--- src/rtl/dff_pkg.sv ---
// Shared definitions for the serial front ends feeding the 4-bit register:
// state encoding, default data width and the even-parity helper.
package dff_pkg;

  localparam int DEFAULT_WIDTH = 4;

  typedef logic [1:0] state_t;

  localparam state_t COLLECT = 2'd0;
  localparam state_t PARITY  = 2'd1;
  localparam state_t LOAD    = 2'd2;
  localparam state_t ERROR   = 2'd3;

  // Zero-extension does not change parity, so narrower words pass straight in.
  function automatic logic parity_even(input logic [31:0] data);
    return ^data;
  endfunction

endpackage

--- src/rtl/dff_nibble_loader_sat_counter.sv ---
// Saturating up-counter: counts inc cycles and sticks at all-ones.
module sat_counter #(
  parameter int W = 8
) (
  input  logic         clk,
  input  logic         reset_n,
  input  logic         inc,
  output logic [W-1:0] q
);

  always_ff @(posedge clk) begin
    if (!reset_n) begin
      q <= '0;
    end else if (inc && (q != '1)) begin
      q <= q + W'(1);
    end
  end

endmodule

--- src/rtl/dff_nibble_loader.sv ---
// Parity-checked serial-to-parallel loader for the enabled register: assembles
// WIDTH bits LSB-first, strobes en on good frames and err on bad ones.
module dff_nibble_loader
  import dff_pkg::*;
#(
  parameter int WIDTH = DEFAULT_WIDTH,
  parameter int CNT_W = 8
) (
  input  logic             clk,
  input  logic             reset_n,
  input  logic             s_valid,
  input  logic             s_bit,
  output logic             s_ready,
  input  logic             abort,
  output logic [WIDTH-1:0] d,
  output logic             en,
  output logic             err,
  output logic [CNT_W-1:0] frame_cnt,
  output logic [CNT_W-1:0] err_cnt
);

  localparam int BW = $clog2(WIDTH + 1);

  // Handshake: a bit moves on a cycle where s_valid && s_ready at the rising
  // edge; s_ready depends on the current state only, never on s_valid.
  state_t           state;
  state_t           state_next;
  logic [BW-1:0]    bit_cnt;
  logic [WIDTH-1:0] shreg;
  logic             xfer;
  logic             parity_ok;

  assign xfer      = s_valid && s_ready;
  assign parity_ok = (s_bit == parity_even(32'(shreg)));

  always_ff @(posedge clk) begin
    if (!reset_n) begin
      state   <= COLLECT;
      bit_cnt <= '0;
      shreg   <= '0;
      d       <= '0;
    end else begin
      state <= state_next;
      case (state)
        COLLECT: begin
          if (abort) begin
            bit_cnt <= '0;
            shreg   <= '0;
          end else if (xfer) begin
            // shreg is cleared at every frame start, so OR-ing places the bit
            shreg   <= shreg | (WIDTH'(s_bit) << bit_cnt);
            bit_cnt <= bit_cnt + BW'(1);
          end
        end
        PARITY: begin
          if (abort) begin
            bit_cnt <= '0;
            shreg   <= '0;
          end else if (xfer && parity_ok) begin
            d <= shreg;
          end
        end
        default: begin
          bit_cnt <= '0;
          shreg   <= '0;
        end
      endcase
    end
  end

  always_comb begin
    state_next = state;
    case (state)
      COLLECT: begin
        if (abort) state_next = COLLECT;
        else if (xfer && (bit_cnt == BW'(WIDTH - 1))) state_next = PARITY;
      end
      PARITY: begin
        if (abort) state_next = COLLECT;
        else if (xfer) state_next = parity_ok ? LOAD : ERROR;
      end
      default: state_next = COLLECT;
    endcase
  end

  always_comb begin
    s_ready = 1'b0;
    en      = 1'b0;
    err     = 1'b0;
    case (state)
      COLLECT: s_ready = 1'b1;
      PARITY:  s_ready = 1'b1;
      LOAD:    en      = 1'b1;
      ERROR:   err     = 1'b1;
      default: s_ready = 1'b0;
    endcase
  end

  sat_counter #(.W(CNT_W)) u_frame_cnt (
    .clk     (clk),
    .reset_n (reset_n),
    .inc     (en),
    .q       (frame_cnt)
  );

  sat_counter #(.W(CNT_W)) u_err_cnt (
    .clk     (clk),
    .reset_n (reset_n),
    .inc     (err),
    .q       (err_cnt)
  );

endmodule

--- config.mk ---
export PLATFORM = asap7
export DESIGN_NAME = dff_nibble_loader
export DESIGN_NICKNAME = d
export VERILOG_FILES = /design/src/rtl/dff_pkg.sv /design/src/rtl/dff_nibble_loader_sat_counter.sv /design/src/rtl/dff_nibble_loader.sv
export SDC_FILE = /design/constraint.sdc
export NUM_CORES = 1
export LEC_CHECK = 0
export BUFFER_PORTS_ARGS = -buffer_cell BUFx2_ASAP7_75t_R
export CELL_PAD_IN_SITES_DETAIL_PLACEMENT = 0
export CELL_PAD_IN_SITES_GLOBAL_PLACEMENT = 1
export CORE_ASPECT_RATIO = 1.2
export CORE_MARGIN = 1
export CORE_UTILIZATION = 40
export CORNER = BC
export DETAILED_ROUTE_END_ITERATION = 12
export PLACE_DENSITY_LB_ADDON = 0.08
export SLEW_MARGIN = 20
export SYNTH_ARGS = -nofsm -noshare
export SYNTH_HDL_FRONTEND = slang
export SYNTH_HIERARCHICAL = 1
export SYNTH_MINIMUM_KEEP_SIZE = 0
export SYNTH_SLANG_ARGS = --single-unit
--- constraint.sdc ---
# times in ps, capacitances in fF
create_clock -name clk -period 349 [get_ports clk]
set_input_delay 34.9 -clock clk [delete_from_list [all_inputs] [get_ports clk]]
set_output_delay 34.9 -clock clk [all_outputs]
set_load 5 [all_outputs]
--- asap7_excerpts/config.mk ---
# Excerpt of asap7/config.mk
# The design's config.mk overrides what is set with ?=.
export DONT_USE_CELLS          = *x1p*_ASAP7* *xp*_ASAP7*
export DONT_USE_CELLS          += SDF* ICG*
export MIN_ROUTING_LAYER       ?= M2
export MIN_CLK_ROUTING_LAYER   ?= M4
export MAX_ROUTING_LAYER       ?= M7
--- asap7_excerpts/tech.lef ---
# Excerpt of asap7/lef/asap7_tech_1x_201209.lef
LAYER M2
  TYPE ROUTING ;
  DIRECTION HORIZONTAL ;
  WIDTH 0.018 ;
  PITCH 0.045 0.036 ;
END M2
LAYER M3
  TYPE ROUTING ;
  DIRECTION VERTICAL ;
  PITCH 0.036 ;
  WIDTH 0.018 ;
END M3
LAYER M4
  TYPE ROUTING ;
  DIRECTION HORIZONTAL ;
  PITCH 0.048 ;
  WIDTH 0.024 ;
END M4
LAYER M5
  TYPE ROUTING ;
  DIRECTION VERTICAL ;
  PITCH 0.048 ;
  WIDTH 0.024 ;
END M5
LAYER M6
  TYPE ROUTING ;
  DIRECTION HORIZONTAL ;
  PITCH 0.064 ;
  WIDTH 0.032 ;
END M6
LAYER M7
  TYPE ROUTING ;
  DIRECTION VERTICAL ;
  PITCH 0.064 ;
  WIDTH 0.032 ;
  TYPE ROUTING ;
  DIRECTION VERTICAL ;
END M7
# Excerpt of asap7/lef/asap7sc7p5t_28_R_1x_220121a.lef
SITE asap7sc7p5t
  CLASS CORE ;
  SIZE 0.054 BY 0.270 ;
END asap7sc7p5t
--- asap7_excerpts/setRC.tcl ---
# Excerpt of asap7/setRC.tcl
# kohm/um and fF/um, for estimates until the routed wires are extracted.
set_layer_rc -layer M2 -resistance 4.62311E-02 -capacitance 1.84542E-01
set_layer_rc -layer M3 -resistance 3.63251E-02 -capacitance 1.53955E-01
set_layer_rc -layer M4 -resistance 2.03083E-02 -capacitance 1.89434E-01
set_layer_rc -layer M5 -resistance 1.93005E-02 -capacitance 1.71593E-01
set_layer_rc -layer M6 -resistance 1.18619E-02 -capacitance 1.76146E-01
set_layer_rc -layer M7 -resistance 1.25311E-02 -capacitance 1.47030E-01
set_wire_rc -signal -resistance 3.23151E-02 -capacitance 1.73323E-01
set_wire_rc -clock -resistance 5.13971E-02 -capacitance 1.44549E-01
--- asap7_excerpts/cells.lib ---
/* An excerpt, not the whole library; the values are those that the flow read. Cells: for some kinds
   of gate, the type with the most total area after synthesis of the first run. Some cells of the
   worst setup path after synthesis of the first run are included. Delay tables are given for some
   arcs of that path, cut to the rows and columns near its slews and loads. Further tables are
   examples, with their first few index points only. All files have the units and conditions of the
   first. Other cells, attributes and tables are omitted. */
/* asap7/lib/NLDM/asap7sc7p5t_AO_RVT_FF_nldm_211120.lib.gz */
library (asap7sc7p5t_AO_RVT_FF_nldm_211120) {
  delay_model : table_lookup;
  capacitive_load_unit (1,ff);
  leakage_power_unit : "1pW";
  time_unit : "1ps";
  voltage_unit : "1V";
  input_threshold_pct_fall : 50;
  input_threshold_pct_rise : 50;
  nom_temperature : 0;
  nom_voltage : 0.77;
  output_threshold_pct_fall : 50;
  output_threshold_pct_rise : 50;
  slew_lower_threshold_pct_fall : 10;
  slew_lower_threshold_pct_rise : 10;
  slew_upper_threshold_pct_fall : 90;
  slew_upper_threshold_pct_rise : 90;
  operating_conditions (PVT_0P77V_0C) {
    process : 1;
    temperature : 0;
    voltage : 0.77;
  }
  cell (AO21x1_ASAP7_75t_R) {
    area : 0.08748;
    leakage_power () {
      value : 82.0151;
    }
    pin (Y) {
      direction : output;
      function : "(A1 * A2) + (B)";
    }
    pin (A1) {
      direction : input;
      capacitance : 0.620008;
    }
    pin (A2) {
      direction : input;
      capacitance : 0.634173;
    }
    pin (B) {
      direction : input;
      capacitance : 0.634463;
    }
  }
}
/* asap7/lib/NLDM/asap7sc7p5t_INVBUF_RVT_FF_nldm_220122.lib.gz */
library (asap7sc7p5t_INVBUF_RVT_FF_nldm_211120) {
  lu_table_template (delay_template_7x7_x1) {
    variable_1 : input_net_transition;
    variable_2 : total_output_net_capacitance;
  }
  cell (INVx1_ASAP7_75t_R) {
    area : 0.04374;
    leakage_power () {
      value : 32.6162;
    }
    pin (Y) {
      direction : output;
      function : "!A";
      timing () {
        related_pin : "A";
        timing_sense : negative_unate;
        timing_type : combinational;
        cell_fall (delay_template_7x7_x1) {
          index_1 ("20, 40");
          index_2 ("0.72, 1.44, 2.88");
          values ( \
            "7.4414, 10.1602, 14.3589", \
            "9.35102, 13.0167, 18.6943" \
          );
        }
      }
    }
    pin (A) {
      direction : input;
      capacitance : 0.683716;
    }
  }
}
/* asap7/lib/NLDM/asap7sc7p5t_OA_RVT_FF_nldm_211120.lib.gz */
library (asap7sc7p5t_OA_RVT_FF_nldm_211120) {
  cell (OA211x2_ASAP7_75t_R) {
    area : 0.11664;
    leakage_power () {
      value : 109.87;
    }
    pin (Y) {
      direction : output;
      function : "(A1 * B * C) + (A2 * B * C)";
    }
    pin (A1) {
      direction : input;
      capacitance : 0.541166;
    }
    pin (A2) {
      direction : input;
      capacitance : 0.570419;
    }
    pin (B) {
      direction : input;
      capacitance : 0.437017;
    }
    pin (C) {
      direction : input;
      capacitance : 0.447261;
    }
  }
}
/* asap7/lib/NLDM/asap7sc7p5t_SIMPLE_RVT_FF_nldm_211120.lib.gz */
library (asap7sc7p5t_SIMPLE_RVT_FF_nldm_250407) {
  lu_table_template (delay_template_7x7) {
    variable_1 : input_net_transition;
    variable_2 : total_output_net_capacitance;
  }
  cell (AND2x2_ASAP7_75t_R) {
    area : 0.08748;
    pin (Y) {
      direction : output;
      function : "(A * B)";
      timing () {
        related_pin : "B";
        timing_sense : positive_unate;
        timing_type : combinational;
        cell_rise (delay_template_7x7) {
          index_1 ("10, 20");
          index_2 ("5.76, 11.52");
          values ( \
            "22.8394, 30.7643", \
            "25.5252, 33.439" \
          );
        }
      }
    }
    pin (A) {
      direction : input;
      capacitance : 0.565527;
    }
    pin (B) {
      direction : input;
      capacitance : 0.577011;
    }
  }
  cell (AND4x1_ASAP7_75t_R) {
    area : 0.10206;
    cell_leakage_power : 60.849;
    leakage_power () {
      value : 60.849;
    }
    pin (Y) {
      direction : output;
      function : "(A * B * C * D)";
    }
    pin (A) {
      direction : input;
      capacitance : 0.65759;
    }
    pin (B) {
      direction : input;
      capacitance : 0.613859;
    }
    pin (C) {
      direction : input;
      capacitance : 0.612111;
    }
    pin (D) {
      direction : input;
      capacitance : 0.630056;
    }
  }
  cell (OR4x1_ASAP7_75t_R) {
    area : 0.10206;
    pin (Y) {
      direction : output;
      function : "(A) + (B) + (C) + (D)";
      timing () {
        related_pin : "B";
        timing_sense : positive_unate;
        timing_type : combinational;
        cell_fall (delay_template_7x7) {
          index_1 ("5, 10, 20");
          index_2 ("1.44, 2.88, 5.76");
          values ( \
            "26.6206, 31.3224, 39.2383", \
            "27.5613, 32.2623, 40.1823", \
            "29.6945, 34.3977, 42.3257" \
          );
        }
      }
    }
    pin (A) {
      direction : input;
      capacitance : 0.65693;
    }
    pin (B) {
      direction : input;
      capacitance : 0.613645;
    }
    pin (C) {
      direction : input;
      capacitance : 0.612334;
    }
    pin (D) {
      direction : input;
      capacitance : 0.630443;
    }
  }
}
/* asap7/lib/NLDM/asap7sc7p5t_SEQ_RVT_FF_nldm_220123.lib */
library (asap7sc7p5t_SEQ_RVT_FF_nldm_220123) {
  lu_table_template (delay_template_7x7) {
    variable_1 : input_net_transition;
    variable_2 : total_output_net_capacitance;
  }
  power_lut_template (passive_power_template_7x1) {
    variable_1 : input_transition_time;
  }
  cell (DFFHQNx1_ASAP7_75t_R) {
    area : 0.2916;
    leakage_power () {
      value : 150.698;
    }
    pin (QN) {
      direction : output;
      function : "IQN";
      timing () {
        related_pin : "CLK";
        timing_sense : non_unate;
        timing_type : rising_edge;
        cell_fall (delay_template_7x7) {
          index_1 ("5, 10");
          index_2 ("5.76, 11.52");
          values ( \
            "50.4255, 65.2031", \
            "51.954, 66.7169" \
          );
        }
      }
    }
    pin (CLK) {
      direction : input;
      capacitance : 0.52201;
      internal_power () {
        when : "(!D * !QN)";
        fall_power (passive_power_template_7x1) {
          index_1 ("5, 10, 20");
          values ( \
            "0.729938, 0.724046, 0.718802" \
          );
        }
      }
    }
    pin (D) {
      direction : input;
      capacitance : 0.62135;
    }
    ff (IQN,IQNN) {
      clocked_on : "CLK";
      next_state : "!D";
    }
  }
}
The excerpt's cells in the synthesized netlist of the first run.
Instances and area: DFFHQNx1 (number 29, total area 8.456 µm²); INVx1 (number 35, total area 1.531 µm²); OA211x2 (number 10, total area 1.166 µm²); AND4x1 (number 9, total area 0.919 µm²); AND2x2 (number 10, total area 0.875 µm²); AO21x1 (number 9, total area 0.787 µm²); OR4x1 (number 5, total area 0.510 µm²); types not in the excerpt (14) (number 48, total area 5.570 µm²); total (number 155, total area 19.814 µm²).

Worst setup path after synthesis of the first run, arc by arc. OpenSTA, ideal clock, no wires.

Path type: register to register. Clock arrival at the launching flip-flop: 0.0 ps.

Arcs: DFFHQNx1 (timing arc CLK->QN, edges rise->fall, input transition 0.0 ps, load 8.04 fF, cell delay 54.8 ps); INVx1 (timing arc A->Y, edges fall->rise, input transition 48.7 ps, load 1.23 fF, cell delay 15.4 ps); AND2x2 (timing arc B->Y, edges rise->rise, input transition 18.6 ps, load 8.14 fF, cell delay 28.4 ps); INVx1 (timing arc A->Y, edges rise->fall, input transition 28.3 ps, load 1.84 fF, cell delay 12.7 ps); OR4x1 (timing arc B->Y, edges fall->fall, input transition 15.6 ps, load 2.72 fF, cell delay 32.9 ps); OR3x1 (timing arc C->Y, edges fall->fall, input transition 20.1 ps, load 1.66 fF, cell delay 25.6 ps); OA211x2 (timing arc A2->Y, edges fall->fall, input transition 13.6 ps, load 0.62 fF, cell delay 23.1 ps).

Data arrival time: 192.8 ps. Required time: 338.9 ps. Slack: 146.1 ps.

==> results of run 1 <==
==> layout by cell type (no fill, tap or decap), drive strengths merged <==
master,netlist,final
AND2,10,10
AND4,9,9
XOR2,1,1
AOI21,2,2
OR3,7,7
OR4,5,5
OAI22,1,1
XNOR2,7,7
DFFHQN,29,29
NAND2,1,1
NOR2,8,8
OA21,5,5
AOI211,4,4
OR2,4,4
AO21,9,9
AND3,4,4
OA211,10,10
NOR3,2,2
OAI21,2,2
BUF,0,35
INV,35,35
==> kinds of logic (layout without fill, tap and decap cells) <==
| logic type | Yosys count | count (layout) |
|---|---|---|
| AO/OA/AOI/OAI | 33 | 33 |
| XOR/XNOR | 8 | 8 |
| buffers and inverters | 35 | 70 |
| flip-flops | 29 | 29 |
| AND/OR/NAND/NOR | 50 | 50 |
==> critical path: stages, from the launching register on <==
cell and delay [ps]:
DFFHQNx1 50, INVx1 14, AND2x2 23, INVx1 12, OR4x1 34, OR3x1 26, OA211x2 23
==> flip-flops by register name, indices dropped and copies added (netlist names) <==
signal and cells:
state 2, shreg 4, u_err_cnt/q 8, u_frame_cnt/q 8, d 4, bit_cnt 3
==> area by class of cell <==
type,instances,area (sq um),share of cell area (%)
clock buffer,8,0.904,3.72
inverter,35,1.53,6.29
multi-input combinational,91,9.83,40.4
sequential,29,8.46,34.8
tap,56,1.63,6.71
timing repair buffer,27,1.97,8.09
==> layer usage <==
layer / GRT usage, % / share of wire (%) / vias to the layer above
M7: 0 / 0 / -
M6: 0 / 0 / 0
M5: 1.89 / 3.2 / 0
M4: 2.66 / 6.2 / 19
M3: 11.6 / 50 / 50
M2: 10.9 / 40 / 735
M1: - / - / 581
==> report_power, final <==
part / internal [mW] / leakage (nW) / total (mW) / switching [mW]
combinational: 0.00471 / 9.72 / 0.0109 / 0.00618
clock: 0.0613 / 0.718 / 0.106 / 0.0446
sequential: 0.125 / 4.78 / 0.126 / 0.000701
==> worst max-delay path by stage <==
| stage | startpoint | end | slack (ps) | cells after the start |
|---|---|---|---|---|
| floorplan | state[1] | u_frame_cnt/q[6] | 146 | 6 |
| global placement | state[1] | u_frame_cnt/q[6] | 166 | 6 |
| CTS | state[1] | en | 167 | 3 |
| detailed placement | state[1] | u_frame_cnt/q[6] | 162 | 6 |
| finish | state[1] | u_frame_cnt/q[6] | 167 | 6 |
| global route | state[1] | u_frame_cnt/q[6] | 161 | 6 |
==> results.json, run 1 <==
{
  "hold_path_class": "in -> reg",
  "area_growth_pct": 22.7,
  "yosys.area.top_type": "DFFHQNx1",
  "slew_headroom_pct": 85.4,
  "p_per_area_nw_per_um2": 9980,
  "synth.distinct_cells": 21,
  "post-route-period-util_pct": 52.1,
  "synthAdderAreaFrac_pct": 0,
  "design_area_sq_um": 24.3,
  "placed_area_sq_um": 23.4,
  "io_buffers": 27,
  "cts_sinks": 29,
  "n_fill_cell": 271,
  "setup_viol": 0,
  "ant_nets": 0,
  "dp_cells": 238,
  "grt_pass1_vias": 1406,
  "drc_errors": 0,
  "drt_iter0_drc": 16,
  "max-cap-violations": 0,
  "ys_async_sr_fraction_pct": 0,
  "reg2reg_slack_ps": 167,
  "grt_max_degree": 21,
  "grt_first_pass_wirelength_um": 587,
  "cp-start-kind": "register",
  "reg2reg_to": "u_frame_cnt/q[6]",
  "cp.required_ps": 385,
  "syn_area_sq_um": 19.8,
  "final_cells": 246,
  "path_class": "reg -> reg",
  "synth_top_cell_area_share_pct": 42.7,
  "clockBufferDepth": 2,
  "vias_per_cell": 5.63,
  "synth_xor_xnor_area_share_pct": 6.70,
  "path_max_fanout": 6,
  "ctsRootBufferMaster": "BUFx2",
  "dr_wl_m3_um": 171,
  "synth_most_common_cell": "INVx1",
  "fin_ws_ps": 167,
  "layout_min_cycle_time_ps": 182,
  "synth_flop_cell": "DFFHQNx1",
  "synth_area_leaders": "DFFHQNx1 43%, INVx1 7.7%, OA211x2 5.9%, AND4x1 4.6%, AND2x2 4.4%",
  "dieArea_sq_um": 81.8,
  "m2_length_um": 136,
  "wl_per_cell_um": 1.38,
  "dp_hpwl_um": 265,
  "cts_tree": "done",
  "hold_buffers": 0,
  "tightest_slew_ps": 46.8,
  "ioPinCount": 28,
  "insertion_delay_ps": 36,
  "synth-simple-area-share_pct": 23.8,
  "ys_seq_area_share_pct": 42.7,
  "yosysWarningCount": 34,
  "start_util_pct": 41.1,
  "critPathArrivalTime_ps": 218,
  "synth_compound_area_share_pct": 19.1,
  "num_rows": 28,
  "hold_ws_ps": 21.9,
  "vias": 1385,
  "fin_skew_ps": 3.24,
  "end_kind": "register",
  "diodes": 0,
  "outcome": "finished, final reports clean",
  "syn-num-nets": 160,
  "drv_slew": 0,
  "synthTopCellsByCount": "35 x INVx1, 29 x DFFHQNx1, 10 x AND2x2, 10 x OA211x2",
  "r2r-start": "state[1]",
  "routabilityCongestion": 0.512,
  "fp.dieH_um": 9.71,
  "place_ws_ps": 162,
  "finalHoldViolations": 0,
  "p_leak_nw": 15.2,
  "route.m4.wl_um": 21,
  "grt_overflow": 0,
  "synth_comb_area_leader": "simple AND/OR/NAND/NOR gates",
  "clock.fmax_mhz": 5500,
  "min-delay-start": "s_valid",
  "final_nets": 194,
  "irDropWorstVdd_mv": 2.52,
  "dr.pass1.iters": 3,
  "wl_um": 340,
  "path_clk_slew_ps": 19,
  "utilization_pct": 50.5,
  "core_sq_um": 48.2,
  "p_total_mw": 0.243,
  "syn_avg_cell_area_sq_um": 0.128,
  "hold_end": "state[0]",
  "post-cts-setup-buffer-count": 0,
  "synth_seq_cells": 29,
  "finalSetupTns_ps": 0,
  "ctsResizeCount": 0,
  "drive_above_1_share_pct": 36.3,
  "grt_setup_unrepaired": "no",
  "cts_htree_levels": 2,
  "cts_buffers": 5,
  "hold_path_depth": 3,
  "chipWidth_um": 8.42,
  "syn_inst": 155,
  "reg2regPathDepth": 6,
  "grtUsageTotal_pct": 5.55
}
Note: power is estimated with default switching activity, not from simulation.
==> run 2, diff against run 1 <==
--- a/config.mk
+++ b/config.mk
@@ -5,6 +5,7 @@
 export SDC_FILE = /design/constraint.sdc
 export NUM_CORES = 1
 export LEC_CHECK = 0
+export ABC_AREA = 1
 export BUFFER_PORTS_ARGS = -buffer_cell BUFx2_ASAP7_75t_R
 export CELL_PAD_IN_SITES_DETAIL_PLACEMENT = 0
 export CELL_PAD_IN_SITES_GLOBAL_PLACEMENT = 1
==> constraint.sdc (replaced) <==
# times in ps, capacitances in fF
create_clock -name clk -period 170 [get_ports clk]
set_input_delay 17 -clock clk [delete_from_list [all_inputs] [get_ports clk]]
set_output_delay 17 -clock clk [all_outputs]
set_load 5 [all_outputs]
==> results.json, run 2 <==
{
  "outcome": "finished, final reports clean",
  "reg2reg_to": "d[3]",
  "synth_seq_cells": 29,
  "grt_setup_unrepaired": "no",
  "chipWidth_um": 9.33,
  "ys_async_sr_fraction_pct": 0,
  "start_util_pct": 41.0,
  "syn_inst": 210,
  "synth-simple-area-share_pct": 37.0,
  "syn-num-nets": 215,
  "p_leak_nw": 19.9,
  "m2_length_um": 181,
  "place_ws_ps": -1.85,
  "yosysWarningCount": 34,
  "n_fill_cell": 379,
  "fin_ws_ps": 6.41,
  "reg2regPathDepth": 6,
  "dr_wl_m3_um": 190,
  "clockBufferDepth": 2,
  "grt_first_pass_wirelength_um": 701,
  "end_kind": "register",
  "synth_most_common_cell": "INVx1",
  "r2r-start": "shreg[2]",
  "p_total_mw": 0.445,
  "synth.distinct_cells": 24,
  "drt_iter0_drc": 21,
  "min-delay-start": "abort",
  "io_buffers": 27,
  "final_cells": 325,
  "irDropWorstVdd_mv": 3.21,
  "synth_area_leaders": "DFFHQNx1 33%, NOR2x2 9.0%, NAND2x1 7.8%, OAI21x1 7.2%, AOI21x1 6.8%",
  "p_per_area_nw_per_um2": 14000,
  "num_rows": 32,
  "tightest_slew_ps": 64.3,
  "finalHoldViolations": 0,
  "ant_nets": 0,
  "layout_commonest_cell": "BUFx2",
  "finalSetupTns_ps": 0,
  "cp-start-kind": "register",
  "final_cell_mix": "35 x BUFx2, 34 x INVx1, 26 x DFFHQNx1",
  "hold_end": "state[0]",
  "drc_errors": 0,
  "vias_per_cell": 5.33,
  "vias": 1732,
  "cts_buffers": 5,
  "post-route-period-util_pct": 96.2,
  "cp.required_ps": 201,
  "ioPinCount": 28,
  "reg2reg_slack_ps": 6,
  "slew_headroom_pct": 79.9,
  "dr.pass1.iters": 2,
  "cts_tree": "done",
  "dp_cells": 317,
  "hold_path_class": "in -> reg",
  "ys_seq_area_share_pct": 32.7,
  "final_nets": 265,
  "synth_top_cell_area_share_pct": 32.7,
  "drive_above_1_share_pct": 39.5,
  "top_regs": "u_err_cnt/q (8), u_frame_cnt/q (8)",
  "fp.dieH_um": 10.8,
  "yosys.area.top_type": "DFFHQNx1",
  "grt_overflow": 0,
  "grt_pass1_vias": 1668,
  "synth_comb_area_leader": "simple AND/OR/NAND/NOR gates",
  "diodes": 0,
  "wl_um": 410,
  "synth_xor_xnor_area_share_pct": 2.54,
  "syn_area_sq_um": 25.8,
  "synthTopCellsByCount": "35 x INVx1, 29 x DFFHQNx1, 23 x NAND2x1",
  "cts_htree_levels": 2,
  "grt_max_degree": 14,
  "core_sq_um": 63.0,
  "path_max_fanout": 8,
  "synth_flop_cell": "DFFHQNx1",
  "drv_slew": 0,
  "grtUsageTotal_pct": 5.45,
  "cts_sinks": 29,
  "synthAdderAreaFrac_pct": 0,
  "critPathArrivalTime_ps": 194,
  "dieArea_sq_um": 101,
  "route.m4.wl_um": 24,
  "wl_per_cell_um": 1.26,
  "path_class": "reg -> reg",
  "hold_path_depth": 3,
  "path_clk_slew_ps": 21,
  "hold_buffers": 0,
  "dp_hpwl_um": 340,
  "post-cts-setup-buffer-count": 0,
  "routabilityCongestion": 0.554,
  "setup_viol": 0,
  "clock.fmax_mhz": 6110,
  "area_growth_pct": 23.4,
  "synth_compound_area_share_pct": 19.9,
  "syn_avg_cell_area_sq_um": 0.123,
  "max-cap-violations": 0,
  "layout_min_cycle_time_ps": 164,
  "insertion_delay_ps": 36,
  "ctsRootBufferMaster": "BUFx2",
  "fin_skew_ps": 2.77
}
## run 2: kinds of logic after synthesis
logic type | Yosys count
simple gates | 91
compound gates | 44
buf+inv | 42
flops | 29
xor+xnor | 4
## run 2: where the power goes
part / internal, mW / leakage [nW] / total (mW) / switching [mW]
combinational: 0.0135 / 14.7 / 0.0363 / 0.0228
sequential: 0.258 / 4.92 / 0.260 / 0.00218
clock: 0.0619 / 0.348 / 0.149 / 0.0869
## run 2: metrics by stage
step,cell area [sq um],util (%),hold slack (ps)
floorplan,26.0,-,18.3
global placement,31.3,49.6,42.5
detailed placement,31.3,49.6,42.4
CTS,31.8,50.6,1.83
global route,31.9,50.6,1.30
finish,31.9,50.6,3.39
## run 2: critical path, stage by stage, from the launching register on
cell and delay, ps:
DFFHQNx2 52, AND2x2 22, OAI21x1 11, NAND3x1 15, AOI21x1 24, AND2x2 26, NOR2x2 7
## run 2: metal layers
layer | share of wire, % | vias to the layer above | GRT usage, %
M6 | 0 | 0 | 0
M7 | 0 | - | 0
M1 | - | 761 | -
M2 | 44 | 910 | 12.3
M4 | 5.9 | 22 | 2.27
M3 | 46 | 39 | 10.3
M5 | 3.4 | 0 | 1.82
## run 2: final cells by class
| type | instances | area (sq um) | share of cell area [%] |
|---|---|---|---|
| Inverter | 40 | 1.87 | 5.86 |
| Multi-Input combinational cell | 139 | 15.5 | 48.7 |
| Tap cell | 64 | 1.87 | 5.86 |
| Sequential cell | 29 | 8.50 | 26.7 |
| Timing Repair Buffer | 45 | 3.54 | 11.1 |
| Clock buffer | 8 | 0.583 | 1.83 |
## run 2: worst max path at each step
stage | from | to | slack (ps) | depth (start not counted)
2_1_floorplan | state[1] | d[1] | -0.2 | 6
3_3_place_gp | shreg[2] | d[3] | -0.5 | 6
3_5_place_dp | shreg[2] | d[0] | -2 | 6
4_1_cts | shreg[2] | d[0] | 2 | 6
5_1_grt | shreg[2] | d[3] | 0.2 | 6
6_report | shreg[2] | d[3] | 6 | 6
## run 2: what timing repair did
| item | CTS | global route |
|---|---|---|
| gates resized for setup | 0 | 2 |
| endpoints found under the setup margin | 0 | 4 |
| endpoints found under the hold margin | 0 | 0 |
==> run 3, diff against run 2 <==
--- a/config.mk
+++ b/config.mk
@@ -14,6 +14,7 @@
 export CORE_UTILIZATION = 40
 export CORNER = BC
 export DETAILED_ROUTE_END_ITERATION = 12
+export HOLD_SLACK_MARGIN = 12.0
 export PLACE_DENSITY_LB_ADDON = 0.08
 export SLEW_MARGIN = 20
 export SYNTH_ARGS = -nofsm -noshare
==> constraint.sdc (replaced) <==
# times in ps, capacitances in fF
create_clock -name clk -period 200 [get_ports clk]
set_input_delay 20 -clock clk [delete_from_list [all_inputs] [get_ports clk]]
set_output_delay 20 -clock clk [all_outputs]
set_load 5 [all_outputs]
==> results.json, run 3 (synthesis gave the netlist of run 2 again) <==
{
  "final_nets": 254,
  "io_buffers": 27,
  "final_cell_mix": "38 x BUFx2, 35 x INVx1, 29 x DFFHQNx1",
  "end_kind": "register",
  "critPathMaxStageDelay_ps": 55,
  "cts_htree_levels": 2,
  "setup_viol": 0,
  "insertion_delay_ps": 37,
  "p_comb_share_pct": 7.5,
  "post-route-period-util_pct": 86.5,
  "worstSetupEndpoint": "d[0]",
  "design_area_sq_um": 30.6,
  "clock.fmax_mhz": 5780,
  "vias": 1681,
  "ant_nets": 0,
  "switching_share_pct": 26.5,
  "cp-start-kind": "register",
  "core_sq_um": 63.0,
  "p_seq_share_pct": 57.2,
  "n_fill_cell": 368,
  "placed_area_sq_um": 29.7,
  "crit_start": "shreg[1]",
  "num_rows": 32,
  "grt_overflow": 0,
  "hold_path_class": "in -> reg",
  "p_leak_nw": 17.8,
  "clockBufferDepth": 2,
  "path_cells": "XOR2x1, NOR2x1, OAI21x1, AOI21x1, AND2x2, NOR2x2",
  "cts_buffers": 5,
  "area_growth_pct": 18.7,
  "p_sw_mw": 0.102,
  "slew_headroom_pct": 80.5,
  "cp_slowest_cell": "DFFHQNx1",
  "cp.required_ps": 231,
  "p_per_area_nw_per_um2": 12600,
  "critPathArrivalTime_ps": 204,
  "irDropWorstVdd_mv": 2.36,
  "drv_slew": 0,
  "diodes": 0,
  "grt_first_pass_wirelength_um": 694,
  "routabilityCongestion": 0.533,
  "layout_min_cycle_time_ps": 173,
  "grt_setup_unrepaired": "no",
  "path_class": "reg -> reg",
  "fp.dieH_um": 10.8,
  "drc_errors": 0,
  "ioPinCount": 28,
  "cts_tree": "done",
  "path_clk_slew_ps": 22,
  "layout_commonest_cell": "BUFx2",
  "vias_per_cell": 5.35,
  "p_int_mw": 0.284,
  "dieArea_sq_um": 101,
  "fin_skew_ps": 3.42,
  "reg2reg_slack_ps": 27,
  "top_regs": "u_err_cnt/q (8), u_frame_cnt/q (8)",
  "outcome": "finished, final reports clean",
  "cts_sinks": 29,
  "dp_hpwl_um": 339,
  "wl_um": 410,
  "start_util_pct": 41.0,
  "chipWidth_um": 9.33,
  "tightest_slew_ps": 62.4,
  "grt_max_degree": 14,
  "r2r-start": "shreg[1]",
  "max-cap-violations": 0,
  "grt_pass1_vias": 1678,
  "wl_per_cell_um": 1.31,
  "dr.pass1.iters": 2,
  "reg2regPathDepth": 6,
  "finalSetupTns_ps": 0,
  "reg2reg_to": "d[0]",
  "path_max_fanout": 8,
  "clockPowerShare_pct": 35.3,
  "ctsRootBufferMaster": "BUFx2",
  "drt_iter0_drc": 11,
  "drive_above_1_share_pct": 34.0,
  "finalHoldViolations": 0,
  "grtUsageTotal_pct": 5.40
}
==> run 3: routing by layer <==
| metal | track usage (%) | wire, um | vias up | part of all wire [%] |
|---|---|---|---|---|
| M6 | 0 | 0 | 0 | 0 |
| M1 | - | - | 739 | - |
| M2 | 11.2 | 176 | 867 | 43 |
| M5 | 2.12 | 18 | 0 | 4.4 |
| M3 | 10.9 | 195 | 52 | 48 |
| M7 | 0 | 0 | - | 0 |
| M4 | 2.11 | 20 | 23 | 4.9 |
==> run 3: power by group through the flow <==
stage	Clock (mW)	Combinational, mW	Sequential (mW)
after floorplan	0	0.0212	0.230
after global placement	0	0.0280	0.230
after detailed placement	0	0.0279	0.230
after CTS	0.138	0.0292	0.221
after global routing	0.145	0.0304	0.221
final	0.136	0.0289	0.221
==> run 3: worst min-delay path by stage <==
stage                        start               end  slack (ps)  cells past startpoint
after floorplan            reset_n  u_frame_cnt/q[1]          21                      2
after global placement       abort          state[0]          42                      3
after detailed placement  shreg[0]          shreg[0]          42                      1
after CTS                  reset_n    u_err_cnt/q[6]          18                      4
after global routing       reset_n    u_err_cnt/q[6]          18                      4
final                      reset_n    u_err_cnt/q[6]          17                      4
==> run 3: repair_timing <==
action,4_1_cts,5_1_grt
setup buffers,0,0
gates resized for setup,0,0
hold endpoints to repair,4,0
hold buffers,5,0
==> run 3: layout make-up <==
class | count | area, sq um | share of cell area, %
clock inverters | 1 | 0.0729 | 0.238
clock buffers | 7 | 0.554 | 1.81
inverters | 40 | 1.85 | 6.04
repair buffers | 34 | 2.51 | 8.18
multi-input cells | 139 | 15.3 | 50.0
flip-flops and latches | 29 | 8.46 | 27.6
well taps | 64 | 1.87 | 6.09
==> run 3: critical path: cells and delay by family, from the launching register on <==
| kind | cells | cell delay, ps |
|---|---|---|
| flip-flops | 1 | 55 |
| AND/OR/NAND/NOR | 3 | 49 |
| AO/OA/AOI/OAI | 2 | 37 |
| XOR/XNOR | 1 | 25 |
==> run 3: through the flow <==
stage / utilization, % / power, mW / setup WS, ps / instances / hold slack [ps]
after floorplan: - / 0.251 / 14.4 / 210 / 21.3
after global placement: 47.1 / 0.258 / 24.9 / 301 / 42.5
after detailed placement: 47.1 / 0.258 / 22.0 / 301 / 42.5
after CTS: 48.7 / 0.388 / 26.0 / 314 / 17.7
after global routing: 48.7 / 0.396 / 20.1 / 314 / 17.7
final: 48.7 / 0.386 / 26.9 / 314 / 17.2
